[src/rtl/pc_ctrl_pkg.sv]
// Shared encodings for the next-PC mux controller: request kinds,
// mux select values, controller states and the kind-to-select mapping.
package pc_ctrl_pkg;

    typedef enum logic [1:0] {
        KIND_SEQ    = 2'd0,
        KIND_BRANCH = 2'd1,
        KIND_JUMP   = 2'd2,
        KIND_EXC    = 2'd3
    } kind_e;

    localparam logic [1:0] SEL_PC4    = 2'd0;
    localparam logic [1:0] SEL_BRANCH = 2'd1;
    localparam logic [1:0] SEL_JUMP   = 2'd2;
    localparam logic [1:0] SEL_EXC    = 2'd3;

    typedef enum logic [1:0] {
        ST_IDLE   = 2'd0,
        ST_SELECT = 2'd1,
        ST_COMMIT = 2'd2,
        ST_TRAP   = 2'd3
    } state_e;

    function automatic logic [1:0] sel_map(input kind_e kind, input logic taken);
        logic [1:0] sel;
        sel = SEL_PC4;
        unique case (kind)
            KIND_SEQ:    sel = SEL_PC4;
            KIND_BRANCH: sel = taken ? SEL_BRANCH : SEL_PC4;
            KIND_JUMP:   sel = SEL_JUMP;
            KIND_EXC:    sel = SEL_EXC;
        endcase
        return sel;
    endfunction

endpackage

[src/rtl/pc_update_ctrl.sv]
// Next-PC mux controller holding the architectural PC; redirects misaligned
// targets to the exception vector. Define PC_RETIRE_CNT_EN for retire/trap counters.
module pc_update_ctrl
    import pc_ctrl_pkg::*;
#(
    parameter int unsigned       PC_W         = 32,
    parameter logic [PC_W-1:0]   RESET_VECTOR = '0
) (
    input  logic            clk,
    input  logic            reset,
    input  logic            req_valid,
    output logic            req_ready,
    input  logic [1:0]      req_kind,
    input  logic            branch_taken,
    input  logic            stall,
    input  logic [PC_W-1:0] pc_next,
    output logic [1:0]      selector,
    output logic [PC_W-1:0] pc,
    output logic            pc_write,
    output logic            done,
    output logic            trap
`ifdef PC_RETIRE_CNT_EN
    ,
    output logic [31:0]     retire_cnt,
    output logic [15:0]     trap_cnt
`endif
);

    state_e          r_state;
    state_e          w_next;
    kind_e           r_kind;
    logic [1:0]      r_sel;
    logic [1:0]      w_sel_nxt;
    logic [PC_W-1:0] r_pc;
    logic            w_commit;
    logic            w_trap;
    logic            w_misal;

    // Exception targets are never alignment-checked, so a trap cannot recurse.
    assign w_misal = (pc_next[1:0] != 2'b00) && (r_kind != KIND_EXC);

    always_comb begin
        w_next    = r_state;
        w_sel_nxt = r_sel;
        w_commit  = 1'b0;
        w_trap    = 1'b0;
        unique case (r_state)
            ST_IDLE: begin
                w_sel_nxt = SEL_PC4;
                if (req_valid) begin
                    w_next    = ST_SELECT;
                    w_sel_nxt = sel_map(kind_e'(req_kind), branch_taken);
                end
            end
            ST_SELECT: w_next = ST_COMMIT;
            ST_COMMIT: begin
                if (!stall) begin
                    if (w_misal) begin
                        w_sel_nxt = SEL_EXC;
                        w_next    = ST_TRAP;
                    end else begin
                        w_commit  = 1'b1;
                        w_sel_nxt = SEL_PC4;
                        w_next    = ST_IDLE;
                    end
                end
            end
            ST_TRAP: begin
                w_sel_nxt = SEL_EXC;
                if (!stall) begin
                    w_commit  = 1'b1;
                    w_trap    = 1'b1;
                    w_sel_nxt = SEL_PC4;
                    w_next    = ST_IDLE;
                end
            end
        endcase
    end

    always_ff @(posedge clk) begin
        if (reset) begin
            r_state <= ST_IDLE;
            r_sel   <= SEL_PC4;
            r_kind  <= KIND_SEQ;
            r_pc    <= RESET_VECTOR;
        end else begin
            r_state <= w_next;
            r_sel   <= w_sel_nxt;
            if (r_state == ST_IDLE && req_valid) begin
                r_kind <= kind_e'(req_kind);
            end
            if (w_commit) begin
                r_pc <= pc_next;
            end
        end
    end

    // Reset gating keeps an aborted operation from committing.
    assign req_ready = (r_state == ST_IDLE) && !reset;
    assign pc_write  = w_commit && !reset;
    assign done      = w_commit && !reset;
    assign trap      = w_trap && !reset;
    assign selector  = r_sel;
    assign pc        = r_pc;

`ifdef PC_RETIRE_CNT_EN
    logic [31:0] r_retire_cnt;
    logic [15:0] r_trap_cnt;

    always_ff @(posedge clk) begin
        if (reset) begin
            r_retire_cnt <= '0;
            r_trap_cnt   <= '0;
        end else begin
            if (w_commit) begin
                r_retire_cnt <= r_retire_cnt + 32'd1;
            end
            if (w_trap && r_trap_cnt != 16'hFFFF) begin
                r_trap_cnt <= r_trap_cnt + 16'd1;
            end
        end
    end

    assign retire_cnt = r_retire_cnt;
    assign trap_cnt   = r_trap_cnt;
`endif

endmodule

[config.mk]
export PLATFORM = ihp-sg13g2
export DESIGN_NAME = pc_update_ctrl
export DESIGN_NICKNAME = d
export VERILOG_FILES = /design/src/rtl/pc_ctrl_pkg.sv /design/src/rtl/pc_update_ctrl.sv
export SDC_FILE = /design/constraint.sdc
export NUM_CORES = 1
export LEC_CHECK = 0
export BUFFER_PORTS_ARGS = -buffer_cell sg13g2_buf_2
export CORE_UTILIZATION = 54
export DETAILED_ROUTE_END_ITERATION = 12
export PLACE_DENSITY = 0.87
export SYNTH_ARGS = -nofsm -noshare
export SYNTH_HDL_FRONTEND = slang
export SYNTH_SLANG_ARGS = --single-unit
[constraint.sdc]
create_clock -name clk -period 2.1 [get_ports clk]
set_input_delay 0.105 -clock clk [delete_from_list [all_inputs] [get_ports clk]]
set_output_delay 0.105 -clock clk [all_outputs]
set_load 0.05 [all_outputs]
; ---- After elaboration in Yosys (flattened, before gate mapping)
; Index checks and enable logic that the tools add are counted.
[word_totals]
ff_bits = 38
in_bits = 39
wordCells = 41
[op_classes]
eq_ne = 10
mux = 15
reduce_logical = 12
[ops]
columns = operator, n
row1 = $pmux W2 S4, 2
row2 = $mux W2, 6
row3 = $eq A2 B2 Y1 const B, 4
row4 = $ne A2 B2 Y1 const B, 4
row5 = $pmux W2 S3, 1
row6 = $logic_and A1 B1 Y1, 5
row7 = $mux W1, 5
row8 = $eq A2 B1 Y1 const B, 2
row9 = $logic_not A2 Y1, 2
row10 = $reduce_and A3 Y1, 1
row11 = $reduce_bool A3 Y1, 1
row12 = $pmux W1 S2, 1
row13 = $reduce_and A2 Y1, 1
row14 = $reduce_bool A2 Y1, 1
row15 = $logic_not A1 Y1, 1

; ---- Longest topological paths before layout
; Gate-level depths: netlist (run 1).
[depth]
ltp_word = 6
depth_mapped = 6
depth_no_buf = 4

; ---- Worst setup path after synthesis (run 1)
; OpenSTA, ideal clock, no wires.
[synth_path]
path_type = register to output
from = register r_state[0]
to = output pc_write
arrival_ns = 1.175
required_ns = 1.995
setup_slack_ns = 0.820
path_stages_with_launch = 5
path_buffers = 1
cell_sequence = dfrbpq_1 > a21o_1 > nor2_1 > nor3_1 > buf_1
[synth_via]
elab_chain_len = 3
[synth_lines]
columns = element, line_no
row1 = from (decl), pc_update_ctrl.sv:29  ; state_e r_state;
row2 = from (signal assigned), pc_update_ctrl.sv:87  ; r_state <= w_next;
row3 = $eq A2 B2 Y1, pc_update_ctrl.sv:47  ; unique case (r_state)
row4 = $pmux W1 S2 *, pc_update_ctrl.sv:47
row5 = $logic_and A1 B1 Y1 *, n/a
row6 = to (decl), pc_update_ctrl.sv:19  ; output logic pc_write,
; Every way passes the cells marked *; elsewhere a longest branch is shown, timed or not.

; ---- Worst setup path in the final report (run 1)
[layout_path]
from = register r_state[1]
to = register r_pc[13] (netlist: pc[13])
[layout_via]
elab_chain_len = 2
[layout_lines]
columns = element, line_no
row1 = $eq A2 B2 Y1, pc_update_ctrl.sv:47
row2 = $pmux W1 S2 *, pc_update_ctrl.sv:47
row3 = to (signal assigned), pc_update_ctrl.sv:93  ; r_pc <= pc_next;
row4 = to (decl), pc_update_ctrl.sv:34  ; logic [PC_W-1:0] r_pc;
; Marks and branches as above.
; A chain may end at the register's enable or synchronous reset.

==> impl_metrics.toml, run 1 <==
[run_status]
status = "complete, no violations"

[drt]
wl_per_cell_um = 21.60
drtIter0Drc = 73
num_vias = 1520
drt_first_pass_iters = 4
via_per_inst = 4.951
drc = 0
wl_um = 6632
drtAntennaViolNets = 0

[clock_network]
cts.path.max_buffers = 2
cts_resized = 0
cts_tree = "done"
clk_latency_ns = 0.22
holdBufCountCts = 0
cts_max_level = 3
cts_root_buf = "buf_4"
cts.sinks = 38
cts_setup_buffers = 0
cts.clk_slew.worst_paths_ns = 0.04
cts_made_buffers = 9

[grt]
grt_pass1_vias = 1610
grt_pass1_wl_um = 10180
grt_start_max_net_pins = 9
grt-ovfl-total = 0
track_usage_pct = 7.305
antenna_found_initial = 0

[logic_synthesis]
synth-seq-cells = 38
syn_inst = 181
ys_seq_area_share_pct = 54.17
synth_area_per_cell_um2 = 18.99
synth_cell_types = 20
yosys_warnings = 1
synth_area_um2 = 3436

[cells_and_area]
syn2layout_area_growth_pct = 29.09
fin_nets = 346
diodes = 0
multi_input_area_um2 = 1343
layout_common_cells = "buf_2, dfrbpq_1, tiehi"
fillerInstances = 301
final_common_cell = "buf_2"
final-seq-area_um2 = 1862
drive_gt1_share_pct = 48.21
instances_no_fill = 307

[timing]
drv_fanout = 0
clock.fmax_mhz = 745.5
finalSetupViolCount = 0
tns_ns = 0
skew_ns = 0.003581
finalCritPeriodShare_pct = 63.88
finalMaxSlewViolations = 0
worstMarginPinSlew_ns = 0.2355
hold_violations = 0
relSlewSlack_pct = 90.61
period_needed_ns = 1.341
rsz0062_at_grt = "no"
holdWs_ns = 0.04643

[worst_setup_path]
r2r_cells = 6
r2r-end = "pc[13]"
regToRegSetupSlack_ns = 0.76
worst-path-max-fanout = 8
endpoint_kind = "register"
arrival_ns = 1.44
worst_setup_path_start_kind = "register"
rr_startpoint = "r_state[1]"
worstSetupPathType = "reg2reg"
crit_required_ns = 2.19

[floorplanning]
die_h_um = 114.8
std_cell_rows = 20
core_um2 = 5988
start_util_pct = 57.39
die_area_um2 = 13170
io_pins = 77
die_w_um = 114.8
nWellTaps = 0

[min_path]
hold_end = "pc[26]"
whs_path_depth = 3
hold_path.class = "in2reg"
min_from = "pc_next[26]"

[place]
dp.cells = 296
dp_hpwl_um = 5484
place_congestion = 0.5152
port-buffer-count = 76

[job]
maxCapViolCount = 0

[power_and_ir_drop]
ir_drop_v = 0.006117
static-leakage-power_nw = 118.9
p_per_area_nw_per_um2 = 331.5
p_total_mw = 1.470
[registers in the layout, summed over array words and instances (netlist names)]
signal and count:
r_kind 2, r_state 2, pc 32, selector 2
[cell type report]
| class | instances | area share [%] |
|---|---|---|
| Timing Repair Buffer | 91 | 18.00 |
| Clock inverter | 2 | 0.2454 |
| Clock buffer | 9 | 2.945 |
| Sequential cell | 38 | 41.96 |
| Tie cell | 38 | 6.217 |
| Inverter | 3 | 0.3681 |
| Multi-Input combinational cell | 126 | 30.27 |
[kinds of logic (layout without fill, tap and decap cells)]
family | count (synthesis) | count (layout) | share of synthesized area (%)
buf+inv | 16 | 105 | 6.547
compound gates | 42 | 42 | 16.68
flops | 38 | 38 | 54.17
mux | 2 | 2 | 1.056
other cells | 1 | 38 | 0.2112
simple gates | 82 | 82 | 21.33
[worst max path at each step]
stage                     from        to  slack, ns  cells past startpoint
global route        r_state[1]    pc[13]       0.62                      6
floorplan           r_state[0]  pc_write       0.82                      4
CTS                 r_state[1]    pc[13]       0.76                      6
detailed placement  r_state[1]    pc[13]       0.78                      6
global placement    r_state[1]    pc[28]       0.79                      6
finish              r_state[1]    pc[13]       0.76                      6
[synth_stat cells]
library cell	n	share of area [%]
nor2b_1	3	0.79
a21oi_1	3	0.79
mux2_1	2	1.1
buf_8	7	4.8
nor3_1	4	1.1
dfrbpq_1	38	54
inv_1	3	0.48
nand2_1	36	7.6
nand2_2	30	9.5
or2_1	2	0.53
buf_1	6	1.3
tiehi	1	0.21
o21ai_1	3	0.79
and2_1	1	0.26
nor2_1	3	0.63
a21oi_2	32	14
nand2b_2	1	0.42
a21o_1	2	0.74
nand3_1	2	0.53
a221oi_1	2	0.84
[stage by stage]
step | setup WS, ns | cell area (um^2) | util (%)
after global routing | 0.6195 | 4436 | 74.09
after floorplan | 0.8202 | 3705 | -
after global placement | 0.7890 | 4295 | 71.73
after detailed placement | 0.7768 | 4295 | 71.73
after CTS | 0.7607 | 4436 | 74.09
final | 0.7585 | 4436 | 74.09
[power breakdown]
group | switching, mW | internal [mW]
logic | 0.0903 | 0.0511
registers | 0.00987 | 1.01
clock network | 0.154 | 0.160
[metal layers]
layer   routed length (um)  global-route usage (%)  vias to the layer above
Metal5                  18                       0                        -
Metal3                2818                   11.56                       30
Metal1                   -                       -                      838
Metal2                3626                   18.49                      650
Metal4                 169                       0                        2
[worst max-delay path: stages, from the launching register on]
cell      delay, ns
dfrbpq_1       0.25
nand2b_2       0.12
a21oi_2        0.20
buf_1          0.23
buf_1          0.26
nand2_2        0.09
a21oi_2        0.06
Power figures use the tool's default switching activity.
==> run 2, diff against run 1 <==
CORE_UTILIZATION = 45   (was 54)
PLACE_DENSITY = 0.77   (was 0.87)
clock period = 1.21 ns   (was 2.1 ns; I/O delays follow)
==> impl_metrics.toml, run 2 (synthesis results as in run 1) <==
[run_status]
status = "complete, no violations"

[timing]
rsz0062_at_grt = "no"
finalMaxSlewViolations = 0
worstMarginPinSlew_ns = 0.3326
skew_ns = 0.002937
tns_ns = 0
finalSetupViolCount = 0
hold_violations = 0
clock.fmax_mhz = 891.3
relSlewSlack_pct = 86.74
period_needed_ns = 1.122
finalCritPeriodShare_pct = 92.73
drv_fanout = 0

[worst_setup_path]
endpoint_kind = "register"
worstSetupPathType = "reg2reg"
max_stage_delay_ns = 0.23
arrival_ns = 1.22
path_cells = "a21oi_2 -> a21o_2 -> buf_1 -> buf_1 -> nand2_1 -> a21oi_2"
critical_path.slowest_cell = "dfrbpq_1"
rr_startpoint = "r_state[0]"
crit_required_ns = 1.31
worst_setup_path_start_kind = "register"
worst-path-max-fanout = 8
startpoint = "r_state[0]"

[clock_network]
cts.path.max_buffers = 2
cts_setup_buffers = 0
clk_latency_ns = 0.22
cts_tree = "done"
cts_made_buffers = 9
cts.sinks = 38
cts_max_level = 3
cts.clk_slew.worst_paths_ns = 0.04
cts_root_buf = "buf_4"

[cells_and_area]
final_common_cell = "buf_2"
diodes = 0
layout_common_cells = "buf_2, dfrbpq_1, tiehi"
multi_input_area_um2 = 1352
final-seq-area_um2 = 1862
largest_register_ffs = 32
fillerInstances = 365
syn2layout_area_growth_pct = 44.56
instances_no_fill = 336
fin_area_um2 = 4968
drive_gt1_share_pct = 46.13
fin_nets = 375
final_util_pct = 68.76

[drt]
drtIter0Drc = 48
wl_um = 7795
via_per_inst = 4.881
wl_per_cell_um = 23.20
drtAntennaViolNets = 0
num_vias = 1640
drc = 0
drt_first_pass_iters = 4

[min_path]
min_from = "pc_next[22]"
hold_path.class = "in2reg"

[power_and_ir_drop]
static-leakage-power_nw = 174.0
p_comb_share_pct = 11.9
p_int_mw = 2.165
power.net_switching_uw = 470.2
clock_power_share_pct = 21.3
p_per_area_nw_per_um2 = 530.6
ir_drop_v = 0.003088
pwr-share-seq_pct = 66.8
switching_share_pct = 17.84

[floorplanning]
std_cell_rows = 22
die_h_um = 122.4
io_pins = 77
start_util_pct = 47.56
die_area_um2 = 14980
nWellTaps = 0
core_um2 = 7225
die_w_um = 122.4

[job]
maxCapViolCount = 0

[grt]
track_usage_pct = 7.020
grt-ovfl-total = 0
antenna_found_initial = 0
grt_start_max_net_pins = 9
grt_pass1_wl_um = 11200
grt_pass1_vias = 1763

[place]
port-buffer-count = 76
dp.cells = 298
dp_hpwl_um = 5916
dpl-instance-area_um2 = 4384
place_congestion = 0.5109
-- run 2: cell types whose count changed in the layout (fill, tap and decap cells not counted), sizes merged --
cell         before  now
buf             100  102
dlygate4sd3       0   27
-- run 2: power by group through the flow --
| stage | Combinational [mW] | Clock [mW] | Sequential [mW] |
|---|---|---|---|
| 2_1_floorplan | 0.120 | 0 | 1.82 |
| 3_3_place_gp | 0.254 | 0 | 1.78 |
| 3_5_place_dp | 0.258 | 0 | 1.78 |
| 4_1_cts | 0.289 | 0.574 | 1.76 |
| 5_1_grt | 0.338 | 0.629 | 1.76 |
| 6_report | 0.315 | 0.561 | 1.76 |
-- run 2: through the flow --
stage / hold WS (ns) / power, mW / worst slack [ns]
after floorplan: 0.1597 / 1.943 / 0.2417
after global placement: 0.2281 / 2.033 / 0.1786
final: 0.01425 / 2.636 / 0.08800
after CTS: 0.0001551 / 2.622 / 0.03743
after global routing: 0.003431 / 2.729 / 0.01021
after detailed placement: 0.2304 / 2.039 / 0.05448
-- run 2: cell type report --
cell class	instances	share of cell area, %
Timing Repair Buffer	120	26.59
Multi-Input combinational cell	126	27.21
Clock buffer	9	2.630
Sequential cell	38	37.47
Inverter	3	0.3287
Clock inverter	2	0.2191
Tie cell	38	5.551
-- run 2: worst paths after layout --
check	to	slack [ns]	cells after the start
max	pc[9]	0.09	6
min	pc[22]	0.01	3
min reg2reg	pc[2]	0.31	2
max reg2reg	pc[9]	0.09	6
-- run 2: routing by layer --
layer | vias to the layer above | GRT usage [%] | wire length (um)
Metal1 | 895 | - | -
Metal2 | 723 | 17.57 | 4392
Metal3 | 22 | 11.25 | 3312
Metal4 | 0 | 0 | 89
Metal5 | - | 0 | 0
-- run 2: what timing repair did --
item,CTS,global route
endpoints found under the setup margin,0,8
endpoints found under the hold margin,15,12
resized for setup,0,1
hold buffers,15,12
-- run 2: worst max-delay path: cells and delay by family (launching register included) --
kind	cells	cell delay, ns
flip-flops	1	0.23
buffers and inverters	2	0.30
AO/OA/AOI/OAI	3	0.36
AND/OR/NAND/NOR	1	0.11
==> run 3, diff against run 2 <==
BUFFER_PORTS_ARGS = not set   (was -buffer_cell sg13g2_buf_2)
CORE_UTILIZATION = 55   (was 45)
DONT_BUFFER_PORTS = 1   (was not set)
PLACE_DENSITY = 0.74   (was 0.77)
SKIP_LAST_GASP = 1   (was not set)
clock period = 1.4 ns   (was 1.21 ns; I/O delays follow)
==> impl_metrics.toml, run 3 (synthesis results as in run 1) <==
[run_status]
status = "complete, no violations"

[worst_setup_path]
crit_required_ns = 1.50
worst-path-buf-inv = 1
worst-path-max-fanout = 8
endpoint_kind = "register"
worst_setup_path_start_kind = "register"
arrival_ns = 1.20
path_delay_family = "compound AO/OA/AOI/OAI gates"
path_cells = "a21oi_2 -> a21o_1 -> buf_1 -> nand2_1 -> a21oi_2"
worstSetupPathType = "reg2reg"
max_stage_delay_ns = 0.23
regToRegSetupSlack_ns = 0.30
critical_path.slowest_cell = "dfrbpq_1"
cp_common_cell = "a21oi_2"

[drt]
wl_per_cell_um = 25.92
drtAntennaViolNets = 0
wl_um = 6947
via_per_inst = 5.325
drc = 0
num_vias = 1427
metal2_length_um = 4002
route.metal4.wl_um = 78
drtIter0Drc = 66
metal3WireLength_um = 2866
drt_first_pass_iters = 4

[power_and_ir_drop]
power.net_switching_uw = 399.4
p_per_area_nw_per_um2 = 514.2
pwr-share-seq_pct = 69.9
clock_power_share_pct = 22.0
p_int_mw = 1.839
static-leakage-power_nw = 131.3
p_comb_share_pct = 8.2
switching_share_pct = 17.84
ir_drop_v = 0.008115

[timing]
hold_violations = 0
clock.fmax_mhz = 909.8
holdWs_ns = 0.03084
finalMaxSlewViolations = 0
drv_fanout = 0
period_needed_ns = 1.099
worstMarginPinSlew_ns = 0.2548
skew_ns = 0.005914
finalSetupViolCount = 0
tns_ns = 0
relSlewSlack_pct = 89.84
rsz0062_at_grt = "no"
finalCritPeriodShare_pct = 78.51

[job]
maxCapViolCount = 0

[cells_and_area]
diodes = 0
layout_common_cells = "dfrbpq_1, tiehi, nand2_1"
drive_gt1_share_pct = 27.99
syn2layout_area_growth_pct = 26.66
fillerInstances = 249
fin_nets = 307
largest_register_ffs = 32

[clock_network]
cts_made_buffers = 9
clk_latency_ns = 0.23
holdBufCountCts = 35
cts_setup_buffers = 0
cts_tree = "done"
cts.path.max_buffers = 2
cts.sinks = 38
cts_max_level = 3
cts.clk_slew.worst_paths_ns = 0.04
cts_resized = 0
cts_root_buf = "buf_4"

[floorplanning]
std_cell_rows = 20
core_um2 = 5951
nWellTaps = 0
die_h_um = 114.0
die_w_um = 114.0
start_util_pct = 57.74
die_area_um2 = 13010
io_pins = 77

[place]
place_congestion = 0.5049
port-buffer-count = 0
dp_hpwl_um = 4897

[min_path]
hold_path.class = "in2reg"

[grt]
track_usage_pct = 7.604
grt_start_max_net_pins = 39
grt-ovfl-total = 0
grt_pass1_wl_um = 10310
antenna_found_initial = 0
grt_pass1_vias = 1496
[run 3: cell types whose count changed in the layout (fill, tap and decap cells not counted), sizes merged]
| cell | previous run | this run |
|---|---|---|
| buf | 102 | 26 |
| dlygate4sd3 | 27 | 35 |
[run 3: per-layer routing]
metal	global-route usage [%]	vias up	share of wire (%)
Metal1	-	754	-
Metal3	10.69	15	41
Metal5	0	-	0
Metal4	0	0	1.1
Metal2	20.99	658	58
[run 3: layout make-up]
cell class	count	area, um^2	area share, %
clock buffers	9	130.6	3.001
clock inverters	2	10.89	0.2501
inverters	3	16.33	0.3752
multi-input cells	126	1343	30.85
flip-flops and latches	38	1862	42.77
tie cells	38	275.8	6.336
repair buffers	52	714.9	16.42
[run 3: worst paths after layout]
check / from / endpoint / depth (start not counted)
worst min register to register: r_state[1] / r_state[0] / 2
worst max-delay path: r_state[0] / pc[2] / 5
worst min-delay path: req_kind[0] / r_kind[0] / 2
worst max register to register: r_state[0] / pc[2] / 5
[run 3: metrics by stage]
stage | setup WS, ns | power, mW | cells | instance area (um^2) | utilization [%]
CTS | 0.1551 | 2.235 | 262 | 4309 | 72.41
global placement | 0.3635 | 1.673 | 216 | 3596 | 60.43
floorplan | 0.1552 | 1.679 | 218 | 3705 | -
detailed placement | 0.3178 | 1.679 | 216 | 3596 | 60.43
finish | 0.3009 | 2.238 | 268 | 4353 | 73.14
global route | 0.2004 | 2.307 | 268 | 4353 | 73.14
[run 3: power groups by stage]
stage | Clock (mW) | Sequential, mW | Combinational [mW]
after global placement | 0 | 1.58 | 0.0913
after detailed placement | 0 | 1.58 | 0.0961
after CTS | 0.493 | 1.56 | 0.177
final | 0.491 | 1.56 | 0.183
after global routing | 0.543 | 1.57 | 0.198
after floorplan | 0 | 1.58 | 0.103
